===== src/rtl/vin_pkg.sv =====
// rtl/vin_pkg.sv - shared state encoding, select constants and arbitration helper for the video input source controller
package vin_pkg;

    typedef enum logic [2:0] {
        ST_IDLE    = 3'd0,
        ST_MUTE    = 3'd1,
        ST_SWITCH  = 3'd2,
        ST_WAIT_VS = 3'd3,
        ST_RUN     = 3'd4
    } vin_state_e;

    localparam logic SEL_DPI = 1'b0;
    localparam logic SEL_FPD = 1'b1;

    // valid = 0 means no source is eligible; sel is then meaningless.
    typedef struct packed {
        logic valid;
        logic sel;
    } vin_target_t;

    // Fixed-priority choice: FPD-Link beats DPI whenever both are locked.
    function automatic vin_target_t prio_target(input logic fpd_lk, input logic dpi_lk);
        vin_target_t t;
        t.valid = fpd_lk | dpi_lk;
        t.sel   = fpd_lk ? SEL_FPD : SEL_DPI;
        return t;
    endfunction

endpackage


===== src/rtl/vin_src_mon.sv =====
// rtl/vin_src_mon.sv - per-source vsync period monitor and lock qualifier
//
// Ports:
//   clk      in   system clock
//   rst      in   asynchronous reset, active-high
//   vsync    in   vsync already synchronised to clk
//   locked   out  registered: LOCK_FRAMES consecutive consistent periods seen
//   vs_edge  out  combinational rising-edge strobe of vsync (1 clk detection latency)
module vin_src_mon #(
    parameter int CNT_W       = 24,
    parameter int LOCK_FRAMES = 4,
    parameter int PERIOD_TOL  = 64,
    parameter int TIMEOUT_CYC = 2000000
) (
    input  logic clk,
    input  logic rst,
    input  logic vsync,
    output logic locked,
    output logic vs_edge
);

    localparam int SC_W = $clog2(LOCK_FRAMES + 1);
    localparam logic [CNT_W-1:0] TOL      = CNT_W'(PERIOD_TOL);
    localparam logic [CNT_W-1:0] TIMEOUT  = CNT_W'(TIMEOUT_CYC);
    localparam logic [SC_W-1:0]  LOCK_CNT = SC_W'(LOCK_FRAMES);

    logic             vs_d;
    logic [CNT_W-1:0] cnt;
    logic [CNT_W-1:0] prev;
    logic             prev_valid;
    logic [SC_W-1:0]  stable_cnt;
    logic [SC_W-1:0]  stable_nxt;
    logic [CNT_W-1:0] diff;
    logic             consistent;
    logic             timeout;

    assign vs_edge = vsync & ~vs_d;
    assign timeout = (cnt == TIMEOUT);

    // cnt holds the length of the period that ends on this edge.
    always_comb begin
        diff       = (cnt >= prev) ? (cnt - prev) : (prev - cnt);
        consistent = prev_valid && (diff <= TOL);
        stable_nxt = stable_cnt;
        if (vs_edge) begin
            if (consistent) begin
                stable_nxt = (stable_cnt == LOCK_CNT) ? stable_cnt : stable_cnt + 1'b1;
            end else begin
                stable_nxt = '0;
            end
        end else if (timeout) begin
            stable_nxt = '0;
        end
    end

    always_ff @(posedge clk or posedge rst) begin
        if (rst) begin
            vs_d       <= 1'b0;
            cnt        <= '0;
            prev       <= '0;
            prev_valid <= 1'b0;
            stable_cnt <= '0;
            locked     <= 1'b0;
        end else begin
            vs_d       <= vsync;
            stable_cnt <= stable_nxt;
            // Lock follows the updated count so it moves the cycle after the edge/timeout.
            locked     <= (stable_nxt == LOCK_CNT);
            if (vs_edge) begin
                // An edge coincident with timeout is still a valid period.
                cnt        <= CNT_W'(1);
                prev       <= cnt;
                prev_valid <= 1'b1;
            end else if (timeout) begin
                prev_valid <= 1'b0;
            end else if (cnt != '1) begin
                cnt <= cnt + 1'b1;
            end
        end
    end

endmodule


===== src/rtl/vin_src_ctrl.sv =====
// rtl/vin_src_ctrl.sv - video input source select controller (optional manual override: VIN_SRC_FORCE_EN)
//
// Ports:
//   clk         in   system clock
//   rst         in   asynchronous reset, active-high
//   fpd_vsync   in   FPD-Link vsync, synchronised to clk
//   dpi_vsync   in   DPI vsync, synchronised to clk
//   force_en    in   (VIN_SRC_FORCE_EN only) override priority arbitration
//   force_sel   in   (VIN_SRC_FORCE_EN only) forced source, 0 = DPI, 1 = FPD-Link
//   vi_select   out  0 = DPI, 1 = FPD-Link; changes only while leaving SWITCH
//   v_mute      out  1 = downstream ignores v_valid and pixels; low only in RUN
//   fifo_flush  out  single-cycle pulse resetting the input FIFO
//   fpd_locked  out  FPD-Link source qualified
//   dpi_locked  out  DPI source qualified
//   state_dbg   out  current FSM state encoding
module vin_src_ctrl
    import vin_pkg::*;
#(
    parameter int CNT_W       = 24,
    parameter int LOCK_FRAMES = 4,
    parameter int PERIOD_TOL  = 64,
    parameter int TIMEOUT_CYC = 2000000,
    parameter int MUTE_CYC    = 16
) (
    input  logic       clk,
    input  logic       rst,
    input  logic       fpd_vsync,
    input  logic       dpi_vsync,
`ifdef VIN_SRC_FORCE_EN
    input  logic       force_en,
    input  logic       force_sel,
`endif
    output logic       vi_select,
    output logic       v_mute,
    output logic       fifo_flush,
    output logic       fpd_locked,
    output logic       dpi_locked,
    output logic [2:0] state_dbg
);

    localparam logic [CNT_W-1:0] MUTE_LAST = CNT_W'(MUTE_CYC - 1);
    localparam logic [CNT_W-1:0] WAIT_LAST = CNT_W'(TIMEOUT_CYC - 1);

    vin_state_e       state, state_nxt;
    logic             sel_nxt;
    logic [CNT_W-1:0] seq_cnt, cnt_nxt;
    logic             fpd_edge, dpi_edge;
    logic             sel_locked, sel_edge;
    vin_target_t      target;

    vin_src_mon #(
        .CNT_W(CNT_W), .LOCK_FRAMES(LOCK_FRAMES), .PERIOD_TOL(PERIOD_TOL), .TIMEOUT_CYC(TIMEOUT_CYC)
    ) u_fpd_mon (
        .clk(clk), .rst(rst), .vsync(fpd_vsync), .locked(fpd_locked), .vs_edge(fpd_edge)
    );

    vin_src_mon #(
        .CNT_W(CNT_W), .LOCK_FRAMES(LOCK_FRAMES), .PERIOD_TOL(PERIOD_TOL), .TIMEOUT_CYC(TIMEOUT_CYC)
    ) u_dpi_mon (
        .clk(clk), .rst(rst), .vsync(dpi_vsync), .locked(dpi_locked), .vs_edge(dpi_edge)
    );

    always_comb begin
        target = '0;
`ifdef VIN_SRC_FORCE_EN
        if (force_en) begin
            // Forced source is used only when it is actually locked.
            target.valid = (force_sel == SEL_FPD) ? fpd_locked : dpi_locked;
            target.sel   = force_sel;
        end else begin
            target = prio_target(fpd_locked, dpi_locked);
        end
`else
        target = prio_target(fpd_locked, dpi_locked);
`endif
    end

    assign sel_locked = (vi_select == SEL_FPD) ? fpd_locked : dpi_locked;
    assign sel_edge   = (vi_select == SEL_FPD) ? fpd_edge   : dpi_edge;
    assign state_dbg  = state;

    always_ff @(posedge clk or posedge rst) begin
        if (rst) begin
            state     <= ST_IDLE;
            vi_select <= SEL_DPI;
            seq_cnt   <= '0;
        end else begin
            state     <= state_nxt;
            vi_select <= sel_nxt;
            seq_cnt   <= cnt_nxt;
        end
    end

    // seq_cnt times the mute settle window in MUTE and the vsync wait in WAIT_VS.
    always_comb begin
        state_nxt  = state;
        sel_nxt    = vi_select;
        cnt_nxt    = '0;
        v_mute     = 1'b1;
        fifo_flush = 1'b0;
        case (state)
            ST_IDLE: begin
                if (target.valid) state_nxt = ST_MUTE;
            end
            ST_MUTE: begin
                if (!target.valid) begin
                    state_nxt = ST_IDLE;
                end else if (seq_cnt == MUTE_LAST) begin
                    state_nxt = ST_SWITCH;
                end else begin
                    cnt_nxt = seq_cnt + 1'b1;
                end
            end
            ST_SWITCH: begin
                // Target is re-sampled here so late changes during MUTE take effect.
                if (target.valid) begin
                    sel_nxt    = target.sel;
                    fifo_flush = 1'b1;
                    state_nxt  = ST_WAIT_VS;
                end else begin
                    state_nxt = ST_IDLE;
                end
            end
            ST_WAIT_VS: begin
                if (sel_edge) begin
                    state_nxt = ST_RUN;
                end else if (!sel_locked || seq_cnt == WAIT_LAST) begin
                    state_nxt = ST_IDLE;
                end else begin
                    cnt_nxt = seq_cnt + 1'b1;
                end
            end
            ST_RUN: begin
                v_mute = 1'b0;
                if (!sel_locked) begin
                    state_nxt = target.valid ? ST_MUTE : ST_IDLE;
                end else if (target.sel != vi_select) begin
                    state_nxt = ST_MUTE;
                end
            end
            default: begin
                state_nxt = ST_IDLE;
            end
        endcase
    end

endmodule

===== config.mk =====
export PLATFORM = asap7
export DESIGN_NAME = vin_src_ctrl
export DESIGN_NICKNAME = d
export VERILOG_FILES = /design/src/rtl/vin_pkg.sv /design/src/rtl/vin_src_mon.sv /design/src/rtl/vin_src_ctrl.sv
export SDC_FILE = /design/constraint.sdc
export NUM_CORES = 1
export LEC_CHECK = 0
export BUFFER_PORTS_ARGS = -buffer_cell BUFx2_ASAP7_75t_R
export CORE_UTILIZATION = 60
export CORNER = BC
export CTS_CLUSTER_DIAMETER = 40
export DETAILED_ROUTE_END_ITERATION = 8
export PLACE_DENSITY = 0.81
export SYNTH_ARGS = -nofsm -noshare
export SYNTH_HDL_FRONTEND = slang
export SYNTH_SLANG_ARGS = --single-unit

===== constraint.sdc =====
# times in ps, capacitances in fF
create_clock -name clk -period 530 [get_ports clk]
set_input_delay 26.5 -clock clk [delete_from_list [all_inputs] [get_ports clk]]
set_output_delay 26.5 -clock clk [all_outputs]
set_load 1 [all_outputs]

===== asap7_excerpts/config.mk =====
# Excerpt of asap7/config.mk
# A value set with ?= is a default, which the design's own settings replace.
export DONT_USE_CELLS          = *x1p*_ASAP7* *xp*_ASAP7*
export DONT_USE_CELLS          += SDF* ICG*
export IO_PLACER_H             ?= M4
export IO_PLACER_V             ?= M5
export MIN_ROUTING_LAYER       ?= M2
export MIN_CLK_ROUTING_LAYER   ?= M4
export MAX_ROUTING_LAYER       ?= M7

===== asap7_excerpts/tech.lef =====
# Excerpt of asap7/lef/asap7_tech_1x_201209.lef
LAYER M1
  TYPE ROUTING ;
  DIRECTION VERTICAL ;
  PITCH 0.036 ;
  WIDTH 0.018 ;
END M1
LAYER M2
  TYPE ROUTING ;
  DIRECTION HORIZONTAL ;
  WIDTH 0.018 ;
  PITCH 0.045 0.036 ;
END M2
LAYER M3
  TYPE ROUTING ;
  DIRECTION VERTICAL ;
  PITCH 0.036 ;
  WIDTH 0.018 ;
END M3
LAYER M4
  TYPE ROUTING ;
  DIRECTION HORIZONTAL ;
  PITCH 0.048 ;
  WIDTH 0.024 ;
END M4
LAYER M5
  TYPE ROUTING ;
  DIRECTION VERTICAL ;
  PITCH 0.048 ;
  WIDTH 0.024 ;
END M5
LAYER M6
  TYPE ROUTING ;
  DIRECTION HORIZONTAL ;
  PITCH 0.064 ;
  WIDTH 0.032 ;
END M6
LAYER M7
  TYPE ROUTING ;
  DIRECTION VERTICAL ;
  PITCH 0.064 ;
  WIDTH 0.032 ;
  TYPE ROUTING ;
  DIRECTION VERTICAL ;
END M7
# Excerpt of asap7/lef/asap7sc7p5t_28_R_1x_220121a.lef
SITE asap7sc7p5t
  CLASS CORE ;
  SIZE 0.054 BY 0.270 ;
END asap7sc7p5t

===== asap7_excerpts/setRC.tcl =====
# Excerpt of asap7/setRC.tcl
# kohm/um and fF/um, for estimates until the routed wires are extracted.
set_layer_rc -layer M2 -resistance 4.62311E-02 -capacitance 1.84542E-01
set_layer_rc -layer M3 -resistance 3.63251E-02 -capacitance 1.53955E-01
set_layer_rc -layer M4 -resistance 2.03083E-02 -capacitance 1.89434E-01
set_layer_rc -layer M5 -resistance 1.93005E-02 -capacitance 1.71593E-01
set_layer_rc -layer M6 -resistance 1.18619E-02 -capacitance 1.76146E-01
set_layer_rc -layer M7 -resistance 1.25311E-02 -capacitance 1.47030E-01
set_wire_rc -signal -resistance 3.23151E-02 -capacitance 1.73323E-01
set_wire_rc -clock -resistance 5.13971E-02 -capacitance 1.44549E-01

===== asap7_excerpts/cells.lib =====
/* Parts of the Liberty data used for synthesis and timing (excerpt, values as in the source). It
   holds, for a selection of cell families, the type with the most instances after synthesis of the
   first run. Some cells of the worst setup path after synthesis of the first run are included.
   Delay tables are given for some arcs of that path. All files have the units and conditions of the
   first. Other cells, attributes and tables are omitted. */
/* asap7/lib/NLDM/asap7sc7p5t_INVBUF_RVT_FF_nldm_220122.lib.gz */
library (asap7sc7p5t_INVBUF_RVT_FF_nldm_211120) {
  delay_model : table_lookup;
  capacitive_load_unit (1,ff);
  leakage_power_unit : "1pW";
  time_unit : "1ps";
  voltage_unit : "1V";
  nom_temperature : 0;
  nom_voltage : 0.77;
  operating_conditions (PVT_0P77V_0C) {
    process : 1;
    temperature : 0;
    voltage : 0.77;
  }
  cell (INVx1_ASAP7_75t_R) {
    area : 0.04374;
    leakage_power () {
      value : 32.6162;
    }
    pin (Y) {
      direction : output;
      function : "!A";
    }
    pin (A) {
      direction : input;
      capacitance : 0.683716;
      rise_capacitance : 0.683678;
      fall_capacitance : 0.683716;
    }
  }
}
/* asap7/lib/NLDM/asap7sc7p5t_OA_RVT_FF_nldm_211120.lib.gz */
library (asap7sc7p5t_OA_RVT_FF_nldm_211120) {
  cell (OA21x2_ASAP7_75t_R) {
    area : 0.10206;
    leakage_power () {
      value : 118.393;
    }
    pin (Y) {
      direction : output;
      function : "(A1 * B) + (A2 * B)";
    }
    pin (A1) {
      direction : input;
      capacitance : 0.618357;
      rise_capacitance : 0.61012;
      fall_capacitance : 0.618357;
    }
    pin (A2) {
      direction : input;
      capacitance : 0.64849;
      rise_capacitance : 0.64849;
      fall_capacitance : 0.648421;
    }
    pin (B) {
      direction : input;
      capacitance : 0.636321;
      rise_capacitance : 0.636321;
      fall_capacitance : 0.629252;
    }
  }
}
/* asap7/lib/NLDM/asap7sc7p5t_SIMPLE_RVT_FF_nldm_211120.lib.gz */
library (asap7sc7p5t_SIMPLE_RVT_FF_nldm_250407) {
  lu_table_template (delay_template_7x7) {
    variable_1 : input_net_transition;
    variable_2 : total_output_net_capacitance;
  }
  cell (AND2x2_ASAP7_75t_R) {
    area : 0.08748;
    cell_leakage_power : 91.3895;
    leakage_power () {
      value : 91.3895;
    }
    pin (Y) {
      direction : output;
      function : "(A * B)";
    }
    pin (A) {
      direction : input;
      capacitance : 0.565527;
      rise_capacitance : 0.565527;
      fall_capacitance : 0.554236;
    }
    pin (B) {
      direction : input;
      capacitance : 0.577011;
      rise_capacitance : 0.576139;
      fall_capacitance : 0.577011;
    }
  }
  cell (AND2x4_ASAP7_75t_R) {
    area : 0.1458;
    pin (Y) {
      direction : output;
      function : "(A * B)";
      timing () {
        related_pin : "B";
        timing_sense : positive_unate;
        timing_type : combinational;
        cell_rise (delay_template_7x7) {
          index_1 ("5, 10, 20, 40, 80, 160, 320");
          index_2 ("2.88, 5.76, 11.52, 23.04, 46.08, 92.16, 184.32");
          values ( \
            "14.0492, 16.5452, 20.8609, 28.7808, 44.1583, 74.7182, 135.736", \
            "15.5063, 17.9984, 22.314, 30.2444, 45.6274, 76.1916, 137.231", \
            "18.0845, 20.5913, 24.9055, 32.8447, 48.2361, 78.8027, 139.829", \
            "21.4356, 23.9774, 28.3677, 36.4382, 51.8432, 82.4045, 143.436", \
            "25.8018, 28.368, 32.7724, 40.7737, 56.2754, 86.9663, 148", \
            "31.0228, 33.8, 38.2879, 46.2863, 61.7711, 92.3017, 153.415", \
            "36.722, 39.8837, 44.7788, 52.8986, 68.2832, 98.8478, 159.849" \
          );
        }
      }
    }
    pin (A) {
      direction : input;
      capacitance : 1.12829;
      rise_capacitance : 1.12829;
      fall_capacitance : 1.10568;
    }
    pin (B) {
      direction : input;
      capacitance : 1.0873;
      rise_capacitance : 1.08537;
      fall_capacitance : 1.0873;
    }
  }
  cell (NAND2x1_ASAP7_75t_R) {
    area : 0.08748;
    cell_leakage_power : 73.0228;
    leakage_power () {
      value : 73.0228;
    }
    pin (Y) {
      direction : output;
      function : "(!A) + (!B)";
    }
    pin (A) {
      direction : input;
      capacitance : 1.07898;
      rise_capacitance : 1.07898;
      fall_capacitance : 1.04531;
    }
    pin (B) {
      direction : input;
      capacitance : 1.08055;
      rise_capacitance : 1.07894;
      fall_capacitance : 1.08055;
    }
  }
  cell (OR4x1_ASAP7_75t_R) {
    area : 0.10206;
    pin (Y) {
      direction : output;
      function : "(A) + (B) + (C) + (D)";
      timing () {
        related_pin : "D";
        timing_sense : positive_unate;
        timing_type : combinational;
        cell_fall (delay_template_7x7) {
          index_1 ("5, 10, 20, 40, 80, 160, 320");
          index_2 ("0.72, 1.44, 2.88, 5.76, 11.52, 23.04, 46.08");
          values ( \
            "25.4774, 28.3551, 33.0621, 40.9857, 55.1036, 82.0395, 135.341", \
            "26.2724, 29.148, 33.85, 41.7729, 55.8902, 82.8226, 136.125", \
            "27.7786, 30.6621, 35.3639, 43.2724, 57.4055, 84.3501, 137.654", \
            "30.1552, 33.0999, 37.8695, 45.8455, 59.9948, 86.9274, 140.229", \
            "33.5614, 36.5843, 41.473, 49.6212, 63.9987, 91.0379, 144.367", \
            "39.403, 42.5948, 47.7187, 56.1561, 70.6351, 97.8213, 151.307", \
            "50.4451, 53.9127, 59.4377, 68.282, 83.3181, 110.779, 164.325" \
          );
        }
      }
    }
    pin (A) {
      direction : input;
      capacitance : 0.65693;
      rise_capacitance : 0.65693;
      fall_capacitance : 0.65538;
    }
    pin (B) {
      direction : input;
      capacitance : 0.613645;
      rise_capacitance : 0.602144;
      fall_capacitance : 0.613645;
    }
    pin (C) {
      direction : input;
      capacitance : 0.612334;
      rise_capacitance : 0.599666;
      fall_capacitance : 0.612334;
    }
    pin (D) {
      direction : input;
      capacitance : 0.630443;
      rise_capacitance : 0.61667;
      fall_capacitance : 0.630443;
    }
  }
}
/* asap7/lib/NLDM/asap7sc7p5t_SEQ_RVT_FF_nldm_220123.lib */
library (asap7sc7p5t_SEQ_RVT_FF_nldm_220123) {
  cell (DFFASRHQNx1_ASAP7_75t_R) {
    area : 0.37908;
    leakage_power () {
      value : 190.671;
    }
    pin (QN) {
      direction : output;
      function : "IQN";
    }
    pin (CLK) {
      direction : input;
      capacitance : 0.503152;
      rise_capacitance : 0.503152;
      fall_capacitance : 0.502958;
    }
    pin (D) {
      direction : input;
      capacitance : 0.623429;
      rise_capacitance : 0.623429;
      fall_capacitance : 0.620511;
    }
    pin (RESETN) {
      direction : input;
      capacitance : 0.802909;
      rise_capacitance : 0.802909;
      fall_capacitance : 0.800303;
    }
    pin (SETN) {
      direction : input;
      capacitance : 1.16446;
      rise_capacitance : 1.16211;
      fall_capacitance : 1.16446;
    }
    ff (IQN,IQNN) {
      clear : "!SETN";
      clocked_on : "CLK";
      next_state : "!D";
      preset : "!RESETN";
    }
  }
}

=== Yosys cells after proc, flatten, opt, wreduce, memory -nomap -nowiden ===
Index checks and enable logic that the tools add are counted.

* $add $sub $neg: 9
* $lt $le $gt $ge: 4
* Equal/unequal tests: 21
* Multiplexer cells: 41
* Bitwise gates (word level): 5
* Reductions and logical operators: 13

{| class="wikitable"
|+ Operators with widths
! operator !! number
|-
| 24-bit 2-to-1 mux || 12
|-
| 24-bit subtractor || 4
|-
| 24-bit by 1-bit adder with 24-bit output (second input constant) || 3
|-
| 24-bit by 21-bit == test with 1-bit output (second input constant) || 3
|-
| 24-bit >= comparator || 2
|-
| 24-bit by 7-bit less-or-equal comparator with 1-bit output (second input constant) || 2
|-
| 24-bit != test (second input constant) || 2
|-
| 24-bit one-hot mux with 2 select lines || 1
|-
| 3-bit 2-to-1 mux || 15
|-
| 24-bit by 4-bit == test with 1-bit output (second input constant) || 1
|-
| 3-bit == test (second input constant) || 5
|-
| 3-bit one-hot mux with 5 select lines || 1
|-
| 1-bit 2-to-1 mux || 11
|-
| 3-bit != test (second input constant) || 3
|-
| 2-bit nonzero test || 4
|-
| 3-bit by 1-bit adder with 3-bit output (second input constant) || 2
|-
| 3-bit by 2-bit == test with 1-bit output (second input constant) || 2
|-
| 2-bit != test (second input constant) || 3
|-
| 2-bit AND reduction || 3
|-
| 4-bit AND reduction || 1
|-
| 3-bit by 1-bit == test with 1-bit output (second input constant) || 1
|-
| 3-bit logical NOT || 1
|-
| 1-bit bitwise AND || 2
|-
| 1-bit logical AND || 2
|-
| 6 further kinds || 7
|}

* Flip-flop bits (word level): 136
* Input bits: 4
* Output and inout bits: 8
* Logic and storage cells: 108

=== Longest topological paths before layout ===
Gate-level depths: netlist of the first run.

* Depth in word-level cells: 7
* Mapped depth: 15
* Depth with buffers taken out: 12

=== Hierarchy ===
Synthesis of the first run repeated with hierarchy kept, for this count alone.

* Cells, all modules: 1439
* Area total of the unflattened synthesis: 185.939 um^2

{| class="wikitable"
|+ By module, submodules not included
! module !! times used !! cells an instance !! area an instance (um^2) !! sequential area each (um^2)
|-
| vin_src_mon at u_dpi_mon || 1 || 661 || 84.083 || 20.470
|-
| vin_src_mon at u_fpd_mon || 1 || 627 || 78.994 || 20.470
|-
| vin_src_ctrl || 1 || 151 || 22.861 || 10.614
|}

=== Worst setup path after synthesis of the first run ===
Ideal clock, no wire load.

* Path kind: register to register
* Start point: register seq_cnt[0]
* End point: register seq_cnt[23]
* Setup time: 14.6 ps
* Arrival time: 399.9 ps
* Required time: 515.4 ps
* Path slack: 115.6 ps
* Cell stages (with the launch flop): 13
* Period minus slack after synthesis: 414.4 ps
* Cell sequence: DFFASRHQNx1 > OR4x2 > OR4x1 > OR3x1 > OR3x1 > OR3x1 > OR3x1 > OR3x1 > OR3x1 > OR3x1 > OR3x1 > XOR2x2 > AND2x4

* Longest elaborated chain between the ends: 5
* Elaborated cells between the ends (all ways): 9
* Those cells by class: add/sub: 1; eq/ne: 2; mux: 5; reduce/logical: 1

{| class="wikitable"
|+ Ends and longest elaborated chain
! element !! RTL line !! RTL
|-
| start: declaration || vin_src_ctrl.sv:46 || <nowiki>logic [CNT_W-1:0] seq_cnt, cnt_nxt;</nowiki>
|-
| start signal: assignment || vin_src_ctrl.sv:90 || <nowiki>seq_cnt <= cnt_nxt;</nowiki>
|-
| parallel branches: the longest is 4 deep, another holds 24-bit by 1-bit adder with 24-bit output || - ||
|-
| 24-bit one-hot mux with 2 select lines * || vin_src_ctrl.sv:101 || <nowiki>case (state)</nowiki>
|-
| via cnt_nxt[23] || vin_src_ctrl.sv:46 ||
|}

Mark *: on every way through the listed nets, which the timed path passes.
A chain may end at the register's enable or synchronous reset.

=== Final worst setup path of the first run ===
* Start point: register u_fpd_mon.cnt[3]
* End point: register u_fpd_mon.stable_cnt[0]

* Longest elaborated chain between the ends: 6
* Elaborated cells between the ends (all ways): 10
* Those cells by class: add/sub: 2; order compare: 2; eq/ne: 1; mux: 4; reduce/logical: 1

{| class="wikitable"
|+ Ends and longest elaborated chain
! element !! RTL line !! RTL
|-
| start: declaration || vin_src_mon.sv:28 || <nowiki>logic [CNT_W-1:0] cnt;</nowiki>
|-
| start signal: assignment || vin_src_mon.sv:77 || <nowiki>cnt <= cnt + 1'b1;</nowiki>
|-
| 24-bit subtractor or 24-bit >= comparator (tied branches) || vin_src_mon.sv:42 || <nowiki>diff = (cnt >= prev) ? (cnt - prev) : (prev - cnt);</nowiki>
|-
| 24-bit 2-to-1 mux || vin_src_mon.sv:42 ||
|-
| 24-bit by 7-bit less-or-equal comparator with 1-bit output || vin_src_mon.sv:43 || <nowiki>consistent = prev_valid && (diff <= TOL);</nowiki>
|-
| 1-bit logical AND || vin_src_mon.sv:43 ||
|-
| 3-bit 2-to-1 mux || vin_src_mon.sv:46 || <nowiki>if (consistent) begin</nowiki>
|-
| 3-bit 2-to-1 mux * || vin_src_mon.sv:45 || <nowiki>if (vs_edge) begin</nowiki>
|-
| via u_fpd_mon.stable_nxt[0] || vin_src_mon.sv:32 || <nowiki>logic [SC_W-1:0] stable_nxt;</nowiki>
|-
| end signal: assignment || vin_src_mon.sv:66 || <nowiki>stable_cnt <= stable_nxt;</nowiki>
|-
| end: declaration || vin_src_mon.sv:31 || <nowiki>logic [SC_W-1:0] stable_cnt;</nowiki>
|}

Mark *: on every way through the listed nets, which the timed path passes. The rest lies on a longest branch.

=== The excerpt's cells in the synthesized netlist of the first run ===
{| class="wikitable"
|+ Cells by type
! cell type !! number !! total area (um^2)
|-
| NAND2x1 || 185 || 16.184
|-
| DFFASRHQNx1 || 136 || 51.555
|-
| AND2x2 || 130 || 11.372
|-
| INVx1 || 128 || 5.599
|-
| OA21x2 || 91 || 9.287
|-
| OR4x1 || 30 || 3.062
|-
| AND2x4 || 1 || 0.146
|-
| types not in the excerpt (34) || 805 || 91.737
|-
| all cells || 1506 || 188.942
|}

=== Worst setup path after synthesis of the first run, arc by arc ===
Ideal clock, no wire load.

* Path kind: register to register
* Launch clock arrival: 0.0 ps

{| class="wikitable"
|+ Arc by arc
! cell type !! pins !! edge in and out !! input transition (ps) !! output load (fF) !! arc delay (ps) !! output arrival (ps)
|-
| DFFASRHQNx1 || CLK to QN || rise to fall || 0.0 || 4.08 || 49.2 || 49.2
|-
| OR4x2 || A to Y || fall to fall || 32.5 || 4.74 || 41.7 || 91.0
|-
| OR4x1 || D to Y || fall to fall || 20.9 || 3.47 || 37.1 || 128.1
|-
| OR3x1 || C to Y || fall to fall || 23.8 || 2.90 || 29.7 || 157.8
|-
| OR3x1 || C to Y || fall to fall || 19.3 || 3.40 || 30.4 || 188.2
|-
| OR3x1 || C to Y || fall to fall || 21.7 || 2.90 || 29.4 || 217.6
|-
| OR3x1 || C to Y || fall to fall || 19.4 || 2.90 || 29.1 || 246.7
|-
| OR3x1 || C to Y || fall to fall || 19.3 || 2.90 || 29.1 || 275.8
|-
| OR3x1 || C to Y || fall to fall || 19.4 || 3.40 || 30.4 || 306.2
|-
| OR3x1 || C to Y || fall to fall || 21.8 || 2.90 || 29.4 || 335.6
|-
| OR3x1 || C to Y || fall to fall || 19.5 || 1.68 || 25.5 || 361.1
|-
| XOR2x2 || B to Y || fall to rise || 13.5 || 1.09 || 25.8 || 386.9
|-
| AND2x4 || B to Y || rise to rise || 8.0 || 0.62 || 13.0 || 399.9
|}

* Arrival time: 399.9 ps
* Required time: 515.4 ps
* Path slack: 115.6 ps

==> results of run 1 <==
logic make-up after synthesis:
logic type | count (synthesis)
buffers and inverters | 210
and+or+nand+nor | 630
AOI/OAI and AO/OA | 407
other | 1
xor gates and xnor gates | 92
DFF | 136
adders and majority gates | 30
worst paths after layout:
| path | end | slack [ps] | cells after the start |
|---|---|---|---|
| min in group clk | u_dpi_mon.vs_d$_DFF_PP0_ | 10 | 5 |
| hold reg to reg | u_fpd_mon.prev_valid$_DFFE_PP0P_ | 39 | 1 |
| max in group asynchronous | u_dpi_mon.prev[19]$_DFFE_PP0P_ | 417 | 4 |
| hold / removal | u_dpi_mon.prev[3]$_DFFE_PP0P_ | 10 | 3 |
| setup reg to reg | u_fpd_mon.stable_cnt[0]$_DFF_PP0_ | 85 | 12 |
| setup / recovery | u_fpd_mon.stable_cnt[0]$_DFF_PP0_ | 85 | 12 |
report_power, final:
group,internal (mW),switching [mW],leakage [nW]
clock,0.208,0.210,4.82
sequential,0.294,0.0596,14.6
combinational,0.268,0.271,99.0
total,0.770,0.541,118
metal layers:
metal / routed length, um / GRT usage (%) / up-vias
M1: - / - / 5383
M2: 1370 / 26.6 / 8099
M3: 2050 / 26.1 / 838
M4: 333 / 2.29 / 70
M5: 87 / 2.63 / 2
M6: 6 / 0 / 0
M7: 0 / 0 / -
flip-flops by register name, summed over array words and instances, names as in the netlist:
signal	cells
u_fpd_mon.vs_d	1
u_dpi_mon.prev_valid	1
u_fpd_mon.prev_valid	1
state_dbg	3
seq_cnt	24
u_fpd_mon.cnt	24
u_dpi_mon.cnt	24
u_dpi_mon.prev	24
u_fpd_mon.stable_cnt	3
u_dpi_mon.vs_d	1
u_dpi_mon.locked	1
vi_select	1
u_dpi_mon.stable_cnt	3
u_fpd_mon.locked	1
u_fpd_mon.prev	24
critical path, cell delays in order, from the launching register on:
cell         delay (ps)
DFFASRHQNx1          64
XNOR2x1              31
AND2x2               22
AO32x1               35
AO221x1              34
AO21x2               28
AO21x1               46
AND3x1               24
OR5x1                32
OR5x1                32
OR5x1                40
OR3x1                27
OAI21x1               6
placed cells by master (no fill, tap or decap), types with 29 or more instances in the layout:
cell	count
NAND2x1	184
DFFASRHQNx1	136
TIEHIx1	136
AND2x2	130
INVx1	127
AND3x1	94
OA21x2	91
AO21x1	81
XNOR2x2	71
OR3x1	46
OR2x2	44
OAI21x1	40
NOR2x1	32
OA211x2	32
OR4x1	30
MAJx2	30
AO221x1	29
AO22x1	29
timing repair:
| item | CTS | global route |
|---|---|---|
| hold buffers | 7 | 2 |
| setup buffers | 0 | 0 |
| endpoints found under the hold margin | 8 | 3 |
final cells by class:
| class | instances | area, um^2 | area share (%) |
|---|---|---|---|
| multi-input cells | 1159 | 126 | 62.3 |
| flip-flops and latches | 136 | 51.6 | 25.6 |
| tie cells | 136 | 5.95 | 2.95 |
| inverters | 128 | 5.63 | 2.79 |
| clock inverters | 15 | 3.89 | 1.93 |
| well taps | 130 | 3.79 | 1.88 |
| clock buffers | 17 | 3.37 | 1.67 |
| repair buffers | 23 | 1.78 | 0.882 |
stage by stage:
| step | hold slack [ps] | util, % |
|---|---|---|
| after floorplan | 16.5 | - |
| after global placement | 31.6 | 62.4 |
| after detailed placement | 31.6 | 62.4 |
| after CTS | 0.170 | 64.9 |
| after global routing | 5.57 | 64.9 |
| final | 9.56 | 64.9 |
==> run metrics, run 1 <==
status=finished, final reports clean; Finish-stage setup viols=0; clock buffer count from CTS=17; Final Hold Violating Endpoints=0; Final nets=about 1,600; Routed WL=3.85 mm; post-synthesis compound-gate area fraction=26.0%; Max Slew Vio Count=0; CP Launch Type=flop; Clk Latency, worst-skew pair=67 ps; worst hold-check path type=input port to async pin; minimum clock period after layout=445 ps; DRC errors left=0; XOR/XNOR Fraction of Synth Area=7.82%; period utilization=84.0%; hpwl dp=2.91 mm; vias in the first global route=12,600; Reg clk slew, reported paths=15 ps; fraction of layout cells with a size suffix above 1=31.0%; setup_tns=0 ps; Buffers on Ports=11; # rows=65; most instantiated cells after synthesis=185 x NAND2x1, 136 x DFFASRHQNx1, 130 x AND2x2; Max Fanout on Critical Path=14; post-synthesis simple-gate area fraction=30.7%; H-tree Lvls=4; Avg Inst Size Synth=0.125 um^2; Detailed Route Iter0 Violations=381; non-filler instance count after layout=1,744; core area=about 310 um^2; measured slew at the worst slew-check pin=214 ps; routed vias/inst=roughly 8.3; CTS Buffer Depth=2; Crit Path Class=flop to flop; ys flop type=DFFASRHQNx1; Worst Path Arrival=494 ps; R2R Path Start=u_fpd_mon.cnt[3]$_DFFE_PP0P_; IO Count=12; CTS tree=done; Final Worst Setup Slack=between 80 and 90 ps; Inst Count DP=1,703; GPL Wtd Cong=~0.63; adder-cell share of the synthesized area=around 2.1%; gr usage total=11.9%; beginning of the critical path=u_fpd_mon.cnt[3]$_DFFE_PP0P_; number of synthesized register bits=136; full die area=around 390 um^2; Async S/R FF share, synth=100%; Finished Cell Area=202 um^2; # Max-Cap Violations=0; Yosys top cell area share=27.3%; P_leak=118 nW; Initial Util=60.8%; CP Capture Type=flop; Fmax achieved=roughly 2200 MHz; CTS root buffer=BUFx4; Final Power=1.31 mW; via count=14,400; peak supply drop=0.00265 V; Place WS=94.7 ps; CTS sink count=around 140; Routed Antenna Nets=0; die height=19.7 um; post-place instance area=approximately 190 um^2; drt first pass iters=6; RSZ-0062 raised after global routing=false; PD cells=between 6000 and 7000 nW/um^2; first-pass GRT wire length=6.10 mm; dominant cell type by area after synthesis=DFFASRHQNx1; Final Skew=5.77 ps; Syn Std Cell Area=189 um^2; YS warnings=1; Slew HR=33.3%; count leader, synth=NAND2x1; total of fill cells in the finished design=approximately 1,600; largest family of logic cells by synthesized area=simple AND/OR/NAND/NOR gates; largest net degree at the start of global routing=between 80 and 90; CP Data Required Time=579 ps; Die Wd=19.7 um; Ant. Diodes=0; Area Overhead vs Synth=6.78%; per-cell routed wire length=around 2.2 um; PostCTS Resize Cnt=0; ranking of synthesized cells by area=DFFASRHQNx1 27%, NAND2x1 8.6%, XNOR2x2 6.0%; post-synthesis cell type count=~40; sequential element share of the synthesized area=27.3%; Syn Inst Count=1,506; total grt overflow=0
(Power assumes the default switching activity.)
==> run 2, diff against run 1 <==
Settings changed: CORE_UTILIZATION 60 to 58.
Clock period 530 ps to 390 ps, I/O delays scaled along.
==> run metrics, run 2 (same netlist as run 1, synthesis figures left out) <==
peak supply drop=0.00339 V (+28%); CTS tree=done; CTS Buffer Depth=2 (unchanged); R2R Path Start=u_fpd_mon.cnt[10]$_DFFE_PP0P_; H-tree Lvls=4 (unchanged); Final Core Density=65.6% (+0.65 points); routed vias/inst=7.98 (-3.4%); gr usage total=11.9% (about the same); P_leak=132 nW (+11%); PD cells=8530 nW/um^2 (+31%); CP Data Required Time=438 ps (-141 ps); IO Count=12 (unchanged); hpwl dp=3.15 mm (+8.4%); Clk Latency, worst-skew pair=65 ps (-2 ps); Worst Path Arrival=432 ps (-62 ps); worst hold-check path type=input port to async pin; CP Capture Type=flop; core area=320 um^2 (+3.1%); M2 wire length=1.40 mm (+1.9%); setup_tns=0 ps (unchanged); total grt overflow=0 (unchanged); WL M3=2.11 mm (+2.9%); period utilization=98.4% (+14 points); Max Slew Vio Count=0 (unchanged); beginning of the critical path=u_fpd_mon.cnt[10]$_DFFE_PP0P_; Final Skew=4.88 ps (-0.883 ps); M4 WL=376 um (+13%); # Max-Cap Violations=0 (unchanged); commonest non-fill, non-tap cell in the layout=NAND2x1; Initial Util=59.0% (-1.8 points); largest net degree at the start of global routing=67 (-21%); Area Overhead vs Synth=11.2%; CTS root buffer=BUFx4; CP Launch Type=flop; Slew HR=39.8% (+6.5 points); per-cell routed wire length=2.15 um (-2.7%); Routed WL=4.00 mm (+3.9%); GPL Wtd Cong=0.613 (-2.0%); die height=20.0 um (+1.5%); commonest cells after routing, fill and taps aside=184 x NAND2x1, 136 x DFFASRHQNx1, 136 x TIEHIx1; Final Hold Violating Endpoints=0 (unchanged); status=finished, final reports clean; Final Power=1.79 mW (+37%); CTS sink count=136 (unchanged); Crit Path Class=flop to flop; clock buffer count from CTS=17 (unchanged); R2R depth=13 (+1); worst hold margin=2.29 ps (-7.27 ps); Final nets=1,723 (+7.4%); sequential power share=24.9% (-2.1 points); via count=14,900 (+3.2%); reg2reg setup slack=6 ps (-78 ps); Fmax achieved=2610 MHz (+16%); switching share of power=39.4% (-1.9 points); Logic pwr share=46.4% (+5.3 points); Max Fanout on Critical Path=7 (-7); minimum clock period after layout=384 ps (-61.6 ps); Finished Cell Area=210 um^2 (+4.1%); DRC errors left=0 (unchanged); Finish-stage setup viols=0 (unchanged); RR Endpoint=u_fpd_mon.stable_cnt[0]$_DFF_PP0_; drt first pass iters=4 (-2); Detailed Route Iter0 Violations=441 (+16%); Die Wd=20.0 um (+1.5%); Ant. Diodes=0 (unchanged); vias in the first global route=13,200 (+4.7%); Buffers on Ports=11 (unchanged); fraction of layout cells with a size suffix above 1=35.8% (+4.8 points); Clk network pwr share=28.7% (-3.2 points); sw power=705 uW (+30%); measured slew at the worst slew-check pin=193 ps (-20.9 ps); # rows=66 (+1.5%); full die area=402 um^2 (+3.1%); Internal=1.09 mW (+41%); first-pass GRT wire length=6.33 mm (+3.8%); RSZ-0062 raised after global routing=false; Reg clk slew, reported paths=12 ps (-3 ps); Routed Antenna Nets=0 (unchanged); post-place instance area=204 um^2 (+5.3%); CP Capture Point=u_fpd_mon.stable_cnt[0]$_DFF_PP0_
## run 2: power groups by stage
stage	Sequential, mW	Combinational, mW	Clock, mW
global route	0.449	0.858	0.539
finish	0.447	0.830	0.514
floorplan	0.446	0.714	0
detailed placement	0.454	0.817	0
CTS	0.447	0.822	0.520
global placement	0.453	0.811	0
## run 2: area by class of cell
type / count / area [um^2]
Clock buffer: 18 / 3.54
Clock inverter: 13 / 1.57
Fill cell: 1681 / 110
Inverter: 128 / 5.64
Multi-Input combinational cell: 1159 / 126
Sequential cell: 136 / 51.6
Tap cell: 132 / 3.85
Tie cell: 136 / 5.95
Timing Repair Buffer: 141 / 12.1
## run 2: worst max-delay path, stage by stage (launching register included)
cell and delay, ps:
DFFASRHQNx1 55, XNOR2x2 33, AND2x2 19, AO32x1 25, AO221x1 27, AO21x2 20
BUFx3 18, OR3x1 21, AND5x1 18, OR5x1 25, OR5x1 33, OR5x1 41
OR3x1 27, OAI21x1 6
## run 2: worst min path at each step
stage               from                       end  slack [ps]
2_1_floorplan  dpi_vsync  u_dpi_mon.vs_d$_DFF_PP0_          10
3_3_place_gp   dpi_vsync  u_dpi_mon.vs_d$_DFF_PP0_          25
3_5_place_dp   dpi_vsync  u_dpi_mon.vs_d$_DFF_PP0_          25
4_1_cts        fpd_vsync  u_fpd_mon.vs_d$_DFF_PP0_         0.5
5_1_grt        dpi_vsync  u_dpi_mon.vs_d$_DFF_PP0_           4
6_report             rst  state_dbg[0]$_DFFE_PP0P_           2
## run 2: repair_timing
item,4_1_cts,5_1_grt
gates resized for setup,0,2
setup endpoints to repair,0,3
setup buffers,0,2
endpoints found under the hold margin,69,1
hold buffers,9,1
## run 2: stage by stage
| stage | instances | worst slack (ps) |
|---|---|---|
| after CTS | 1860 | 5.43 |
| final | 1863 | 6.14 |
| after global placement | 1820 | 14.9 |
| after global routing | 1863 | 1.55 |
| after floorplan | 1641 | -20.0 |
| after detailed placement | 1820 | 8.05 |
## run 2: routing by layer
metal	GRT usage, %	share of wire (%)	up-vias
M6	0	0	0
M2	26.7	35	8189
M4	2.16	9.4	88
M1	-	-	5619
M7	0	0	-
M3	25.9	53	962
M5	2.99	2.9	0
==> run 3, diff against run 2 <==
Settings changed: SETUP_SLACK_MARGIN from default to 40.0, SLEW_MARGIN from default to 0.
==> run metrics, run 3 (same netlist as run 1, synthesis figures left out) <==
status=complete, but fails checks; failing checks=hold timing; Worst Path Arrival=424 ps (-8 ps); CTS sink count=136 (unchanged); IO Count=12 (unchanged); Final nets=1,842 (+6.9%); Fmax achieved=2670 MHz (+2.5%); CTS Buffer Depth=2 (unchanged); non-filler instance count after layout=1,983 (+6.4%); Finish-stage setup viols=0 (unchanged); measured slew at the worst slew-check pin=228 ps (+35.2 ps); CP Capture Type=flop; Reg clk slew, reported paths=14 ps (+2 ps); minimum clock period after layout=375 ps (-9.24 ps); total grt overflow=0 (unchanged); worst hold-check path type=input port to async pin; CTS tree=done; period utilization=96.1% (-2.4 points); Initial Util=59.0% (unchanged); first-pass GRT wire length=6.69 mm (+5.6%); P_leak=149 nW (+13%); CTS root buffer=BUFx4; Final Hold Violating Endpoints=2 (+2); Final Core Density=69.8% (+4.2 points); # rows=66 (unchanged); biggest cell delay along the critical path=54 ps (about the same); Crit Path Class=flop to flop; Clk Latency, worst-skew pair=66 ps (about the same); DRC errors left=0 (unchanged); vias in the first global route=14,000 (+5.9%); # Max-Cap Violations=0 (unchanged); worst hold margin=-5.51 ps (-7.80 ps); Area Overhead vs Synth=18.3%; Routed Antenna Nets=0 (unchanged); commonest non-fill, non-tap cell in the layout=BUFx3; gr usage total=12.6% (+0.71 points); hpwl dp=3.13 mm (-0.52%); commonest cells after routing, fill and taps aside=225 x BUFx3, 181 x NAND2x1, 136 x DFFASRHQNx1, 136 x TIEHIx1, 123 x AND2x2; per-cell routed wire length=2.18 um (+1.5%); Inst Count DP=1,814 (-0.33%); routed vias/inst=7.91 (-0.80%); Detailed Route Iter0 Violations=368 (-17%); core area=320 um^2 (unchanged); PD cells=8640 nW/um^2 (+1.4%); Buffers on Ports=11 (unchanged); RSZ-0062 raised after global routing=true; GPL Wtd Cong=0.619 (+0.90%); R2R depth=13 (unchanged); CP Cell Sequence=XNOR2x1, AND2x2, AO32x1, AO221x1, AO21x2, AO21x2, BUFx6f, AO32x1, XNOR2x2, OR4x1, OR5x1, OR3x1, OAI21x1; H-tree Lvls=4 (unchanged); drt first pass iters=4 (unchanged); Slew HR=28.8% (-11 points); CP Launch Type=flop; total of fill cells in the finished design=1,517 (-9.8%); Max Fanout on Critical Path=8 (+1); Worst path slowest cell=DFFASRHQNx1; Final Skew=5.22 ps (+0.334 ps); Routed WL=4.32 mm (+8.0%); Die Wd=20.0 um (unchanged); peak supply drop=0.00323 V (-4.6%); CP Data Required Time=439 ps (about the same); largest net degree at the start of global routing=77 (+15%); clock buffer count from CTS=17 (unchanged); Ant. Diodes=0 (unchanged); full die area=402 um^2 (unchanged); via count=15,700 (+5.6%); fraction of layout cells with a size suffix above 1=41.3% (+5.5 points); Max Slew Vio Count=0 (unchanged); die height=20.0 um (unchanged)
==> run 3: changes by cell type in the layout (fill, tap and decap cells not counted), moves of 4 or more <==
cell	before	now
AO21x1	80	75
AO21x2	2	7
INVx3	5	1
AND2x2	130	123
CKINVDCx6p67	0	5
BUFx6f	2	11
INVx2	1	7
AND2x4	1	8
BUFx3	118	225
INVx1	126	120
==> run 3: critical path, delay by kind of cell (launching register included) <==
kind            cells  cell delay (ps)
buf+inv             1               18
flops               1               54
simple gates        4              109
compound gates      6              133
xor+xnor            2               42
==> run 3: final timing paths <==
path,from,slack [ps],endpoint
setup / recovery,u_fpd_mon.cnt[3]$_DFFE_PP0P_,15,u_fpd_mon.stable_cnt[0]$_DFF_PP0_
hold / removal,rst,-6,u_dpi_mon.cnt[2]$_DFFE_PP0P_
setup reg to reg,u_fpd_mon.cnt[3]$_DFFE_PP0P_,15,u_fpd_mon.stable_cnt[0]$_DFF_PP0_
hold reg to reg,u_fpd_mon.prev_valid$_DFFE_PP0P_,38,u_fpd_mon.prev_valid$_DFFE_PP0P_
max in group asynchronous,rst,319,u_dpi_mon.cnt[18]$_DFFE_PP0P_
min in group clk,dpi_vsync,7,u_dpi_mon.vs_d$_DFF_PP0_
==> run 3: through the flow <==
step	setup TNS, ps	setup WS [ps]	hold slack [ps]	instance area (um^2)	power [mW]
2_1_floorplan	-22.5	-19.6	9.53	196	1.17
3_3_place_gp	0	8.68	24.9	204	1.27
3_5_place_dp	0	2.35	25.3	204	1.28
4_1_cts	0	19.0	3.15	219	1.88
5_1_grt	0	10.8	0.511	224	1.98
6_report	0	15.4	-5.51	224	1.93
==> run 3: final cells by class <==
type	instances	area, um^2	share of cell area (%)
multi-input combinational	1161	127	57.0
sequential	136	51.6	23.1
timing repair buffer	258	22.9	10.3
tie	136	5.95	2.66
inverter	128	5.73	2.56
tap	132	3.85	1.72
clock buffer	18	3.60	1.61
clock inverter	14	2.61	1.17
==> run 3: repair_timing <==
item	4_1_cts	5_1_grt
endpoints found under the setup margin	19	15
hold endpoints to repair	40	0
hold buffers	9	0
setup buffers	85	41
pin swaps	47	71
cloned	2	0
resized for setup	22	16
==> run 3: power by group <==
group	internal (mW)	switching, mW	leakage [nW]
logic	0.476	0.456	130
registers	0.400	0.0411	14.6
clock network	0.291	0.269	4.68
==> run 3: layer usage <==
layer,global-route usage (%),vias to the layer above,wire (um)
M7,0,-,0
M6,0,0,0
M5,3.21,0,130
M4,2.70,126,433
M3,28.0,1091,2330
M2,27.1,8611,1420
M1,-,5860,-
